### src/rtl/decl_rr_arbiter_if.sv
// Requester-side bundle for decl_rr_arbiter: request/accept, response/ready, owner index and busy flag.
interface decl_rr_arbiter_if #(
  parameter int N = 4
);
  localparam int GW = $clog2(N);

  logic [N-1:0]  req_valid;
  logic [N-1:0]  req_x;
  logic [N-1:0]  req_y;
  logic [N-1:0]  req_ready;
  logic [N-1:0]  resp_valid;
  logic [N-1:0]  resp_ready;
  logic          resp_x;
  logic          resp_y;
  logic [GW-1:0] grant_id;
  logic          busy;

  modport master (
    output req_valid, req_x, req_y, resp_ready,
    input  req_ready, resp_valid, resp_x, resp_y, grant_id, busy
  );

  modport slave (
    input  req_valid, req_x, req_y, resp_ready,
    output req_ready, resp_valid, resp_x, resp_y, grant_id, busy
  );
endinterface

### src/rtl/decl_rr_arbiter.sv
// Round-robin sequencer sharing one external Decl among N requesters; response DECL_LATENCY+2 cycles after accept,
// RESP held indefinitely under backpressure. Define DECL_ARB_B2B_EN to re-arbitrate in the response handshake cycle.
module decl_rr_arbiter #(
  parameter int  N            = 4,
  parameter int  DECL_LATENCY = 0,
  localparam int GW           = $clog2(N),
  localparam int CW           = (DECL_LATENCY > 0) ? $clog2(DECL_LATENCY + 1) : 1
) (
  input  logic             CLK,
  input  logic             ASYNCRESET,
  decl_rr_arbiter_if.slave bus,
  output logic             decl_I_x,
  output logic             decl_I_y,
  input  logic             decl_O_x,
  input  logic             decl_O_y
);

  typedef enum logic [1:0] {IDLE, WAIT, RESP} state_t;

  state_t        state, state_nxt;
  logic [GW-1:0] last_grant, last_grant_nxt;
  logic [GW-1:0] grant, grant_nxt;
  logic          in_x, in_x_nxt, in_y, in_y_nxt;
  logic          out_x, out_x_nxt, out_y, out_y_nxt;
  logic [CW-1:0] cnt, cnt_nxt;

  logic          resp_hs;
  logic          arb_en;
  logic [GW-1:0] arb_base;
  logic          win_vld;
  logic [GW-1:0] win_idx;
  logic [GW:0]   scan;
  logic          accept;

  assign resp_hs = (state == RESP) && bus.resp_ready[grant];

  // Arbitration is suppressed while reset is held so req_ready reads 0 during reset.
  always_comb begin
    arb_en   = 1'b0;
    arb_base = last_grant;
    if (!ASYNCRESET) begin
      if (state == IDLE) begin
        arb_en = 1'b1;
      end
`ifdef DECL_ARB_B2B_EN
      else if (resp_hs) begin
        arb_en   = 1'b1;
        arb_base = grant;
      end
`endif
    end
  end

  always_comb begin
    win_vld = 1'b0;
    win_idx = '0;
    scan    = '0;
    for (int i = 1; i <= N; i++) begin
      scan = {1'b0, arb_base} + (GW+1)'(i);
      if (scan >= (GW+1)'(N)) begin
        scan = scan - (GW+1)'(N);
      end
      if (!win_vld && bus.req_valid[scan[GW-1:0]]) begin
        win_vld = 1'b1;
        win_idx = scan[GW-1:0];
      end
    end
  end

  assign accept = arb_en && win_vld;

  always_comb begin
    state_nxt      = state;
    last_grant_nxt = last_grant;
    grant_nxt      = grant;
    in_x_nxt       = in_x;
    in_y_nxt       = in_y;
    out_x_nxt      = out_x;
    out_y_nxt      = out_y;
    cnt_nxt        = cnt;
    unique case (state)
      IDLE: begin
        state_nxt = IDLE;
      end
      WAIT: begin
        if (cnt == '0) begin
          out_x_nxt = decl_O_x;
          out_y_nxt = decl_O_y;
          state_nxt = RESP;
        end else begin
          cnt_nxt = cnt - CW'(1);
        end
      end
      RESP: begin
        if (resp_hs) begin
          last_grant_nxt = grant;
          state_nxt      = IDLE;
        end
      end
      default: begin
        state_nxt = IDLE;
      end
    endcase
    // Accept can only fire from IDLE or, with back-to-back enabled, the RESP handshake cycle.
    if (accept) begin
      in_x_nxt  = bus.req_x[win_idx];
      in_y_nxt  = bus.req_y[win_idx];
      grant_nxt = win_idx;
      cnt_nxt   = CW'(DECL_LATENCY);
      state_nxt = WAIT;
    end
  end

  always_ff @(posedge CLK or posedge ASYNCRESET) begin
    if (ASYNCRESET) begin
      state      <= IDLE;
      last_grant <= GW'(N - 1);
      grant      <= '0;
      in_x       <= 1'b0;
      in_y       <= 1'b0;
      out_x      <= 1'b0;
      out_y      <= 1'b0;
      cnt        <= '0;
    end else begin
      state      <= state_nxt;
      last_grant <= last_grant_nxt;
      grant      <= grant_nxt;
      in_x       <= in_x_nxt;
      in_y       <= in_y_nxt;
      out_x      <= out_x_nxt;
      out_y      <= out_y_nxt;
      cnt        <= cnt_nxt;
    end
  end

  assign bus.req_ready  = accept ? (N'(1) << win_idx) : '0;
  assign bus.resp_valid = (state == RESP) ? (N'(1) << grant) : '0;
  assign bus.resp_x     = out_x;
  assign bus.resp_y     = out_y;
  assign bus.grant_id   = grant;
  assign bus.busy       = (state != IDLE);
  assign decl_I_x       = in_x;
  assign decl_I_y       = in_y;

endmodule

### src/flat_wrapper.sv
// flat-port wrapper written by rule: the top's interface ports become plain ports
module decl_rr_arbiter_flat 
#(
  parameter int  N            = 4,
  parameter int  DECL_LATENCY = 0,
  localparam int GW           = $clog2(N),
  localparam int CW           = (DECL_LATENCY > 0) ? $clog2(DECL_LATENCY + 1) : 1
)
  (CLK, ASYNCRESET, decl_I_x, decl_I_y, decl_O_x, decl_O_y, bus_req_valid, bus_req_x, bus_req_y, bus_resp_ready, bus_req_ready, bus_resp_valid, bus_resp_x, bus_resp_y, bus_grant_id, bus_busy);
  decl_rr_arbiter_if #(.N(N)) bus_i ();
  input  logic CLK;
  input  logic ASYNCRESET;
  output logic decl_I_x;
  output logic decl_I_y;
  input  logic decl_O_x;
  input  logic decl_O_y;
  input wire logic [$bits(bus_i.req_valid)-1:0] bus_req_valid;
  input wire logic [$bits(bus_i.req_x)-1:0] bus_req_x;
  input wire logic [$bits(bus_i.req_y)-1:0] bus_req_y;
  input wire logic [$bits(bus_i.resp_ready)-1:0] bus_resp_ready;
  output wire logic [$bits(bus_i.req_ready)-1:0] bus_req_ready;
  output wire logic [$bits(bus_i.resp_valid)-1:0] bus_resp_valid;
  output wire logic [$bits(bus_i.resp_x)-1:0] bus_resp_x;
  output wire logic [$bits(bus_i.resp_y)-1:0] bus_resp_y;
  output wire logic [$bits(bus_i.grant_id)-1:0] bus_grant_id;
  output wire logic [$bits(bus_i.busy)-1:0] bus_busy;
  assign bus_i.req_valid = bus_req_valid;
  assign bus_i.req_x = bus_req_x;
  assign bus_i.req_y = bus_req_y;
  assign bus_i.resp_ready = bus_resp_ready;
  assign bus_req_ready = bus_i.req_ready;
  assign bus_resp_valid = bus_i.resp_valid;
  assign bus_resp_x = bus_i.resp_x;
  assign bus_resp_y = bus_i.resp_y;
  assign bus_grant_id = bus_i.grant_id;
  assign bus_busy = bus_i.busy;
  decl_rr_arbiter #(.N(N), .DECL_LATENCY(DECL_LATENCY)) u_core (.CLK(CLK), .ASYNCRESET(ASYNCRESET), .bus(bus_i), .decl_I_x(decl_I_x), .decl_I_y(decl_I_y), .decl_O_x(decl_O_x), .decl_O_y(decl_O_y));
endmodule
### config.mk
export PLATFORM = ihp-sg13g2
export DESIGN_NAME = decl_rr_arbiter_flat
export DESIGN_NICKNAME = d
export VERILOG_FILES = /design/src/rtl/decl_rr_arbiter_if.sv /design/src/rtl/decl_rr_arbiter.sv /design/src/flat_wrapper.sv
export SDC_FILE = /design/constraint.sdc
export NUM_CORES = 1
export LEC_CHECK = 0
export CAP_MARGIN = 20
export CORE_AREA = 24 24 87 90
export CTS_CLUSTER_DIAMETER = 30
export DETAILED_ROUTE_END_ITERATION = 7
export DIE_AREA = 0 0 111 114
export DONT_BUFFER_PORTS = 1
export PLACE_DENSITY = 0.52
export REMOVE_ABC_BUFFERS = 1
export SYNTH_ARGS = -nofsm -noshare
export SYNTH_HDL_FRONTEND = slang
export SYNTH_SLANG_ARGS = --single-unit
### constraint.sdc
create_clock -name CLK -period 1.2 [get_ports CLK]
set_clock_uncertainty 0.2 [all_clocks]
set_input_delay 0.06 -clock CLK [delete_from_list [all_inputs] [get_ports CLK]]
set_output_delay 0.06 -clock CLK [all_outputs]
set_load 0.01 [all_outputs]
==> results of run 1 <==
-- repair_timing --
action                                  4_1_cts  5_1_grt
hold endpoints to repair                      9        0
gates resized for setup                       7        6
setup buffers                                 7        1
pin swaps                                     3        5
endpoints found under the setup margin        8        9
hold buffers                                 11        0
-- power groups by stage --
stage | combinational (mW) | sequential, mW | clock, mW
final | 0.642 | 0.761 | 0.123
after global routing | 0.697 | 0.779 | 0.139
after floorplan | 0.361 | 0.765 | 0
after CTS | 0.616 | 0.768 | 0.125
after global placement | 0.517 | 0.769 | 0
after detailed placement | 0.519 | 0.773 | 0
-- kinds of logic (layout without fill, tap and decap cells) --
group | count (synthesis) | in the layout | synth area share, %
simple gates | 30 | 30 | 25.2
mux | 8 | 8 | 19.1
flops | 10 | 10 | 45.3
buf+inv | 5 | 38 | 2.85
compound gates | 8 | 8 | 7.55
-- worst max-delay path by stage --
stage                                  end  depth (start not counted)  slack [ns]                      startpoint
3_5_place_dp   u_core.decl_I_y$_DFFE_PP0P_                          7       -0.09  u_core.arb_base[1]$_DFFE_PP1P_
2_1_floorplan  u_core.decl_I_y$_DFFE_PP0P_                          5       -0.16  u_core.arb_base[1]$_DFFE_PP1P_
4_1_cts                   bus_req_ready[0]                          8       -0.14  u_core.arb_base[1]$_DFFE_PP1P_
3_3_place_gp   u_core.decl_I_y$_DFFE_PP0P_                          7       -0.08  u_core.arb_base[1]$_DFFE_PP1P_
5_1_grt                   bus_req_ready[0]                          8       -0.24  u_core.arb_base[1]$_DFFE_PP1P_
6_report                  bus_req_ready[1]                          8       -0.15  u_core.arb_base[1]$_DFFE_PP1P_
-- layout make-up --
cell class,instances,area [um^2],area share (%)
multi-input combinational,46,597,40.0
clock buffer,3,27.2,1.82
timing repair buffer,31,354,23.7
inverter,4,21.8,1.46
sequential,10,492,33.0
-- layer usage --
layer,wire [um],vias to the layer above,global-route usage (%)
Metal1,-,294,-
Metal2,2060,241,11.3
Metal3,980,12,3.69
Metal4,47,0,0
Metal5,0,-,0
-- registers in the layout (all words and copies together), names as in the netlist --
| register | flops |
|---|---|
| u_core.bus.resp_y | 1 |
| u_core.arb_base | 2 |
| u_core.decl_I_y | 1 |
| u_core.bus.grant_id | 2 |
| u_core.decl_I_x | 1 |
| u_core.state | 2 |
| u_core.bus.resp_x | 1 |
-- per-stage QoR --
step,utilization [%],cell area [um^2],std cells,power (mW),setup WS (ns)
2_1_floorplan,-,1070,60,1.13,-0.165
3_3_place_gp,30.6,1160,72,1.29,-0.0840
3_5_place_dp,30.6,1160,72,1.29,-0.0939
4_1_cts,38.4,1460,93,1.51,-0.143
5_1_grt,39.2,1490,94,1.61,-0.235
6_report,39.2,1490,94,1.53,-0.146
-- cells in the final DEF, fill, tap and decap left out, types with 2 or more instances in the layout --
cell type and count:
sg13g2_buf_2 10, sg13g2_dlygate4sd3_1 11, sg13g2_a21o_1 2, sg13g2_nor2b_1 3, sg13g2_mux2_1 4, sg13g2_nand2_1 5, sg13g2_dfrbpq_1 9, sg13g2_nor3_2 3
sg13g2_nor2_1 3, sg13g2_nor2_2 2, sg13g2_inv_1 4, sg13g2_or2_1 2, sg13g2_buf_1 12, sg13g2_mux4_1 3, sg13g2_nand2b_1 2, sg13g2_nand3_1 2
sg13g2_o21ai_1 4
-- worst min-delay path, stage by stage --
cell           delay (ns)
sg13g2_mux4_1        0.15
sg13g2_nor2_1        0.04
sg13g2_or2_1         0.09
-- Yosys cell counts --
cell	count	area share (%)
sg13g2_a21o_1	2	2.3
sg13g2_a21oi_1	1	0.84
sg13g2_a22oi_1	1	1.0
sg13g2_and2_1	1	0.84
sg13g2_buf_2	1	0.84
sg13g2_dfrbpq_1	10	45
sg13g2_inv_1	4	2.0
sg13g2_mux2_1	4	6.7
sg13g2_mux2_2	1	1.8
sg13g2_mux4_1	3	11
sg13g2_nand2_1	6	4.0
sg13g2_nand2b_1	2	1.7
sg13g2_nand2b_2	1	1.3
sg13g2_nand3_1	2	1.7
sg13g2_nand3b_1	1	1.2
sg13g2_nor2_1	5	3.4
sg13g2_nor2b_1	4	3.4
sg13g2_nor3_1	3	2.5
sg13g2_nor3_2	1	1.5
sg13g2_nor4_1	1	1.0
sg13g2_o21ai_1	4	3.4
sg13g2_or2_1	2	1.7
sg13g2_or2_2	1	1.0
==> reports/summary.json, run 1 <==
{
  "run_status": {
    "outcome": "finished, violations left",
    "failed_checks": "setup timing"
  },
  "floorplan": {
    "die_x_um": 111,
    "core_box_area_um2": 3800,
    "pin_count": 35,
    "fp.dieH_um": 114,
    "initial_core_utilization_pct": 28.4,
    "rows": 16,
    "n_tap_cell": 0,
    "dieArea_um2": 12700
  },
  "pwr": {
    "leakage_nw": 154,
    "vdd_ir_drop_max_uv": 8770,
    "internal_power_mw": 1.08,
    "power_density_nw_per_um2": 1020,
    "netSwitchingPower_mw": 0.447,
    "p_clk_share_pct": 8.0,
    "comb_power_share_pct": 42.1,
    "sequential_group_share_of_total_power_pct": 49.9,
    "switching_share_pct": 29.3
  },
  "grt": {
    "antenna_violations_before_repair": 0,
    "grt_pass1_wl_mm": 4.28,
    "vias_in_the_first_global_route": 530,
    "grt_use_total_pct": 3.48,
    "grt_start_max_net_pins": 9,
    "overflow": 0
  },
  "critical_path": {
    "critical_path.max_fanout": 5,
    "timing.critical_path.max_delay_family": "simple AND/OR/NAND/NOR gates",
    "setup.reg_to_reg.worst_slack_ns": -0.14,
    "reg2regPathDepth": 8,
    "worstPathCellList": "nand2b_2 > buf_2 > or2_2 > nand3_1 > buf_2 > buf_1 > nand2_2 > nor2b_2",
    "criticalPathCategory": "reg -> out",
    "worst_endpoint_data_arrival_time_ns": 1.09,
    "crit_path_end_kind": "output port",
    "cp-start-kind": "flip-flop",
    "source_of_the_worst_register_to_register_timing_path": "u_core.arb_base[1]$_DFFE_PP1P_",
    "critical-path-slowest-cell": "sg13g2_dfrbpq_2",
    "worstPathRequired_ns": 0.94,
    "r2r_end": "u_core.decl_I_x$_DFFE_PP0P_",
    "critPathBufInv": 3,
    "cpMostUsedCell": "sg13g2_buf_2",
    "critPathMaxStageDelay_ns": 0.21
  },
  "finish": {
    "antenna_cells_inserted": 0,
    "finalNetCount": 116,
    "n_fill_cell": 238,
    "layout-drive-gt1-share_pct": 25.5,
    "layout-area-overhead-vs-synth_pct": 37.9
  },
  "sta": {
    "hold_viol_final": 0,
    "hold-worst-slack_ns": 0.0162,
    "drv_fanout": 0,
    "min_period_ns": 1.35,
    "setup_viol_count_final": 8,
    "worst-slew-pin-transition_ns": 0.236,
    "highest_achievable_clock_rate_mhz": 743,
    "worst_path_setup_slack_after_routing_ns": -0.146,
    "fin_tns_setup_ns": -0.892,
    "rsz0062_at_grt": "true",
    "fin_crit_sh_pct": 112,
    "final_max_slew_viol_count": 0,
    "worst_slew_margin_rel_pct": 90.6
  },
  "synth": {
    "yosys_synthesis_warning_count": 1,
    "netlist_area_um2": 1080,
    "synth.ff_latch_count": 10,
    "sequential_cell_area_fraction_in_the_yosys_report_pct": 45.3,
    "netlist-cell-type-count": 23,
    "synth_cells": 61,
    "syn_area_per_cell_um2": 17.7
  },
  "place": {
    "portBuffers": 0,
    "gp_congestion": 0.510,
    "dpl.hpwl_mm": 2.35
  },
  "route": {
    "dr_drc_count": 0,
    "vias_per_instance": 5.82,
    "detailroute.via_count": 547,
    "drt-pass1-iter-count": 4,
    "detail_route.wl_per_cell_um": 32.9,
    "ant_nets": 0,
    "routed_wl_mm": 3.09,
    "drt_iter0_drc": 53
  },
  "run": {
    "cap_viol_max_count": 0
  },
  "min_path": {
    "min_to": "u_core.state[1]$_DFFE_PP0P_",
    "worstHoldStart": "bus_resp_ready[2]",
    "hold_path_class": "in -> reg",
    "number_of_cells_on_the_worst_hold_path": 3
  },
  "clocking": {
    "htreeDepth": 1,
    "cts_made_buffers": 3,
    "clock-sinks": 10,
    "clk-insertion-delay-late_ns": 0.17,
    "tritoncts": "done",
    "clock_tree_root_driver_cell": "sg13g2_buf_2",
    "number_of_buffers_between_clock_root_and_the_deepest_sink": 2,
    "clk_transition_reported_paths_ns": 0.06
  }
}
Note: power is estimated with default switching activity, not from simulation.
==> inputs of run 2 (changes only) <==
Settings changed: MAX_ROUTING_LAYER set to Metal4.
==> run 2 against run 1 <==
Compared with the run above: the run still ends with setup timing unresolved; die area did not move; non-clock buffer count unchanged; global-route usage rose by 1.4 points; first-iteration DRC count is 1.9% higher; routed wire length grew 0.39%; clock power about the same; flip-flop and latch count is the same; via count up 2.2%; register-to-register slack hardly changed; combinational power about the same; fmax increased by 0.35%; clock-buffer cell count stayed put; critical path type unchanged; largest power group unchanged.
==> reports/summary.json, run 2 (same netlist as run 1, synthesis figures left out) <==
{
  "run_status": {
    "outcome": "finished, violations left",
    "failed_checks": "setup timing"
  },
  "min_path": {
    "min_to": "u_core.state[1]$_DFFE_PP0P_",
    "hold_path_class": "in -> reg",
    "worstHoldStart": "bus_resp_ready[2]",
    "number_of_cells_on_the_worst_hold_path": 3
  },
  "route": {
    "drt-pass1-iter-count": 4,
    "detailroute.via_count": 559,
    "detail_route.wl_per_cell_um": 33.0,
    "routed_wl_mm": 3.10,
    "dr_drc_count": 0,
    "vias_per_instance": 5.95,
    "drt_iter0_drc": 54,
    "ant_nets": 0
  },
  "finish": {
    "layout-area-overhead-vs-synth_pct": 37.9,
    "final_core_utilization_pct": 39.2,
    "antenna_cells_inserted": 0,
    "final_cell_mix": "sg13g2_buf_1 (12), sg13g2_dlygate4sd3_1 (11), sg13g2_buf_2 (10), sg13g2_dfrbpq_1 (9), sg13g2_nand2_1 (5)",
    "finalInstanceArea_um2": 1490,
    "layout-drive-gt1-share_pct": 25.5,
    "layout_commonest_cell": "sg13g2_buf_1",
    "finalNetCount": 116
  },
  "sta": {
    "hold-worst-slack_ns": 0.0134,
    "drv_fanout": 0,
    "fin_crit_sh_pct": 112,
    "min_period_ns": 1.34,
    "setup_viol_count_final": 8,
    "final_max_slew_viol_count": 0,
    "worst_path_setup_slack_after_routing_ns": -0.141,
    "rsz0062_at_grt": "true",
    "hold_viol_final": 0,
    "highest_achievable_clock_rate_mhz": 746,
    "worst-slew-pin-transition_ns": 0.239,
    "fin_tns_setup_ns": -0.888,
    "worst_slew_margin_rel_pct": 90.5
  },
  "critical_path": {
    "setup.worst_path.start": "u_core.arb_base[1]$_DFFE_PP1P_",
    "crit_path_end_kind": "output port",
    "timing.critical_path.max_delay_family": "simple AND/OR/NAND/NOR gates",
    "worst_endpoint_data_arrival_time_ns": 1.08,
    "critical-path-slowest-cell": "sg13g2_dfrbpq_2",
    "cp-start-kind": "flip-flop",
    "critical_path.max_fanout": 5,
    "reg2regPathDepth": 8,
    "criticalPathCategory": "reg -> out",
    "critPathBufInv": 3,
    "source_of_the_worst_register_to_register_timing_path": "u_core.arb_base[1]$_DFFE_PP1P_",
    "setup.reg_to_reg.worst_slack_ns": -0.14,
    "worstPathRequired_ns": 0.94,
    "worstPathCellList": "nand2b_2 > buf_2 > or2_2 > nand3_1 > buf_2 > buf_1 > nand2_2 > nor2_2",
    "r2r_end": "u_core.decl_I_x$_DFFE_PP0P_",
    "critPathMaxStageDelay_ns": 0.21,
    "cpMostUsedCell": "sg13g2_buf_2"
  },
  "floorplan": {
    "rows": 16,
    "dieArea_um2": 12700,
    "initial_core_utilization_pct": 28.4,
    "fp.dieH_um": 114,
    "pin_count": 35,
    "core_box_area_um2": 3800,
    "n_tap_cell": 0,
    "die_x_um": 111
  },
  "clocking": {
    "htreeDepth": 1,
    "clock_tree_root_driver_cell": "sg13g2_buf_2",
    "cts_made_buffers": 3,
    "clock-sinks": 10,
    "clk_transition_reported_paths_ns": 0.06,
    "clk-insertion-delay-late_ns": 0.16,
    "number_of_buffers_between_clock_root_and_the_deepest_sink": 2,
    "tritoncts": "done"
  },
  "pwr": {
    "leakage_nw": 154,
    "vdd_ir_drop_max_uv": 8770,
    "power_density_nw_per_um2": 1020
  },
  "place": {
    "gp_congestion": 0.630,
    "dpl.hpwl_mm": 2.35,
    "place_area_um2": 1160,
    "portBuffers": 0
  },
  "run": {
    "cap_viol_max_count": 0
  },
  "grt": {
    "vias_in_the_first_global_route": 536,
    "grt_use_total_pct": 4.89,
    "grt_start_max_net_pins": 9,
    "overflow": 0,
    "antenna_violations_before_repair": 0,
    "grt_pass1_wl_mm": 4.31
  }
}
## run 2: where the power goes
part           internal, mW  switching, mW
combinational         0.363          0.279
clock                0.0498         0.0714
sequential            0.667         0.0941
total                  1.08          0.445
## run 2: cell type report
| cell class | count | area [um^2] |
|---|---|---|
| Timing Repair Buffer | 31 | 354 |
| Clock buffer | 3 | 27.2 |
| Sequential cell | 10 | 492 |
| Fill cell | 238 | 2310 |
| Multi-Input combinational cell | 46 | 597 |
| Inverter | 4 | 21.8 |
## run 2: metrics by stage
stage	power [mW]	instances	setup WS (ns)
after floorplan	1.13	60	-0.165
after global placement	1.29	72	-0.0840
after detailed placement	1.29	72	-0.0939
after CTS	1.51	93	-0.143
after global routing	1.62	94	-0.239
final	1.52	94	-0.141
## run 2: routing by layer
layer | part of all wire (%) | routed length (um) | vias to the layer above | track usage, %
Metal1 | - | - | 294 | -
Metal2 | 66 | 2040 | 249 | 11.4
Metal3 | 32 | 998 | 16 | 3.69
Metal4 | 1.9 | 60 | 0 | 0
Metal5 | 0 | 0 | - | -
## run 2: worst max-delay path by stage
stage	to	slack, ns	cells past startpoint
final	bus_req_ready[0]	-0.14	8
after floorplan	u_core.decl_I_y$_DFFE_PP0P_	-0.16	5
after detailed placement	u_core.decl_I_y$_DFFE_PP0P_	-0.09	7
after global placement	u_core.decl_I_y$_DFFE_PP0P_	-0.08	7
after CTS	bus_req_ready[0]	-0.14	8
after global routing	bus_req_ready[0]	-0.24	8
## run 2: timing repair
action | 4_1_cts | 5_1_grt
hold buffers | 11 | 0
setup buffers | 7 | 1
pin swaps | 3 | 5
resized for setup | 7 | 6
endpoints found under the setup margin | 8 | 9
hold endpoints to repair | 9 | 0
gates cloned | 0 | 0
## run 2: worst min-delay path: cells and delay by family
family           cells  cell delay (ns)
muxes                1             0.15
and+or+nand+nor      2             0.13
==> inputs of run 3 (changes only) <==
Settings changed: CAP_MARGIN 20 to 10, SETUP_SLACK_MARGIN set to 0.3.
==> run 3 against run 2 <==
Compared with the run above: the run ends with hold timing, setup timing unresolved; non-clock buffer count grew 5; via count grew 6.3%; sequential power is essentially flat; flip-flop and latch count is the same; critical endpoint is now u_core.decl_I_x$_DFFE_PP0P_.
==> reports/summary.json, run 3 (same netlist as run 1, synthesis figures left out) <==
{
  "pwr": {
    "power_mw": 1.69,
    "vdd_ir_drop_max_uv": 4450,
    "power_density_nw_per_um2": 1060,
    "leakage_nw": 152
  },
  "sta": {
    "worst_slew_margin_rel_pct": 91.0,
    "final_max_slew_viol_count": 0,
    "worst_path_setup_slack_after_routing_ns": -0.149,
    "fin_tns_setup_ns": -0.873,
    "rsz0062_at_grt": "true",
    "setup_viol_count_final": 8,
    "hold_viol_final": 3,
    "fin_crit_sh_pct": 112,
    "min_period_ns": 1.35,
    "highest_achievable_clock_rate_mhz": 741,
    "worst-slew-pin-transition_ns": 0.226,
    "hold-worst-slack_ns": -0.113,
    "drv_fanout": 0
  },
  "floorplan": {
    "core_box_area_um2": 3800,
    "initial_core_utilization_pct": 28.4,
    "fp.dieH_um": 114,
    "rows": 16,
    "n_tap_cell": 0,
    "pin_count": 35,
    "die_x_um": 111,
    "dieArea_um2": 12700
  },
  "clocking": {
    "number_of_buffers_between_clock_root_and_the_deepest_sink": 2,
    "clk_transition_reported_paths_ns": 0.06,
    "clock-sinks": 10,
    "clk-insertion-delay-late_ns": 0.16,
    "clock_tree_root_driver_cell": "sg13g2_buf_2",
    "cts_hold_buffers": 7,
    "cts_made_buffers": 3,
    "htreeDepth": 1,
    "tritoncts": "done"
  },
  "finish": {
    "layout-area-overhead-vs-synth_pct": 47.1,
    "fin_cells": 99,
    "layout_commonest_cell": "sg13g2_buf_2",
    "finalInstanceArea_um2": 1590,
    "antenna_cells_inserted": 0,
    "layout-drive-gt1-share_pct": 46.5,
    "finalNetCount": 121,
    "final_cell_mix": "sg13g2_buf_2 (17), sg13g2_buf_1 (10), sg13g2_dlygate4sd3_1 (7), sg13g2_dfrbpq_1 (7)"
  },
  "critical_path": {
    "source_of_the_worst_register_to_register_timing_path": "u_core.arb_base[1]$_DFFE_PP1P_",
    "critPathMaxStageDelay_ns": 0.24,
    "worst_endpoint_data_arrival_time_ns": 1.20,
    "critical-path-slowest-cell": "sg13g2_mux4_1",
    "timing.critical_path.max_delay_family": "multiplexers",
    "worstPathRequired_ns": 1.05,
    "crit_path_end_kind": "flip-flop",
    "cp-start-kind": "flip-flop",
    "r2r_end": "u_core.decl_I_x$_DFFE_PP0P_",
    "reg2regPathDepth": 7,
    "worstPathCellList": "nand2b_2 > buf_2 > or2_2 > nand3_1 > buf_1 > mux4_1 > mux2_1",
    "criticalPathCategory": "reg -> reg",
    "critical_path.max_fanout": 5,
    "critPathBufInv": 2,
    "setup.reg_to_reg.worst_slack_ns": -0.15
  },
  "route": {
    "dr_drc_count": 0,
    "detailroute.via_count": 594,
    "drt-pass1-iter-count": 5,
    "vias_per_instance": 6.00,
    "detail_route.wl_per_cell_um": 33.8,
    "drt_iter0_drc": 70,
    "routed_wl_mm": 3.34,
    "ant_nets": 0
  },
  "place": {
    "gp_congestion": 0.630,
    "portBuffers": 0,
    "dp_worst_setup_slack_ns": -0.0939,
    "dpl.hpwl_mm": 2.35,
    "placed_cells": 72,
    "place_area_um2": 1160
  },
  "min_path": {
    "min_to": "u_core.decl_I_y$_DFFE_PP0P_",
    "number_of_cells_on_the_worst_hold_path": 2,
    "hold_path_class": "in -> reg",
    "worstHoldStart": "ASYNCRESET"
  },
  "run_status": {
    "outcome": "finished, violations left",
    "failed_checks": "hold timing, setup timing"
  },
  "run": {
    "cap_viol_max_count": 0
  },
  "grt": {
    "overflow": 0,
    "antenna_violations_before_repair": 0,
    "vias_in_the_first_global_route": 550,
    "grt_pass1_wl_mm": 4.36,
    "grt_use_total_pct": 4.94,
    "grt_start_max_net_pins": 9
  }
}
[run 3: changes by cell type in the layout (fill, tap and decap cells not counted), sizes merged]
cell / previous run / this run
buf: 23 / 32
dlygate4sd3: 11 / 7
[run 3: through the flow]
stage | hold slack, ns | util [%]
finish | -0.113 | 41.8
global route | -0.137 | 41.8
CTS | -0.130 | 39.8
detailed placement | -0.00948 | 30.6
global placement | -0.00810 | 30.6
floorplan | -0.0493 | -
[run 3: worst max-delay path by stage]
stage / depth (start not counted) / startpoint / end / slack, ns
after floorplan: 5 / u_core.arb_base[1]$_DFFE_PP1P_ / u_core.decl_I_y$_DFFE_PP0P_ / -0.16
after global placement: 7 / u_core.arb_base[1]$_DFFE_PP1P_ / u_core.decl_I_y$_DFFE_PP0P_ / -0.08
after detailed placement: 7 / u_core.arb_base[1]$_DFFE_PP1P_ / u_core.decl_I_y$_DFFE_PP0P_ / -0.09
after CTS: 8 / u_core.arb_base[1]$_DFFE_PP1P_ / bus_req_ready[0] / -0.13
after global routing: 8 / u_core.arb_base[1]$_DFFE_PP1P_ / bus_req_ready[1] / -0.24
final: 7 / u_core.arb_base[1]$_DFFE_PP1P_ / u_core.decl_I_x$_DFFE_PP0P_ / -0.15
[run 3: worst register-to-register path: stages, from the launching register on]
cell and delay (ns):
sg13g2_dfrbpq_2 0.21, sg13g2_nand2b_2 0.11, sg13g2_buf_2 0.08, sg13g2_or2_2 0.12
sg13g2_nand3_1 0.05, sg13g2_buf_1 0.11, sg13g2_mux4_1 0.24, sg13g2_mux2_1 0.12
[run 3: area by class of cell]
cell class | count | area, um^2
multi-input cells | 46 | 631
repair buffers | 36 | 414
clock buffers | 3 | 27.2
fillers | 225 | 2210
flip-flops and latches | 10 | 495
inverters | 4 | 23.6
[run 3: repair_timing]
| item | 4_1_cts | 5_1_grt |
|---|---|---|
| pin swaps | 8 | 12 |
| setup buffers | 13 | 4 |
| endpoints found under the setup margin | 16 | 17 |
| endpoints found under the hold margin | 9 | 3 |
| gates resized for setup | 26 | 12 |
[run 3: layer usage]
| metal | wire length [um] | vias up | track usage [%] |
|---|---|---|---|
| Metal1 | - | 302 | - |
| Metal2 | 2220 | 279 | 11.5 |
| Metal3 | 1050 | 13 | 3.75 |
| Metal4 | 68 | 0 | 0 |
| Metal5 | 0 | - | - |
[run 3: power breakdown]
part	switching, mW	internal [mW]	total (mW)
Clock	0.0658	0.0497	0.116
Combinational	0.334	0.474	0.808
Sequential	0.0915	0.672	0.764
Total	0.491	1.20	1.69
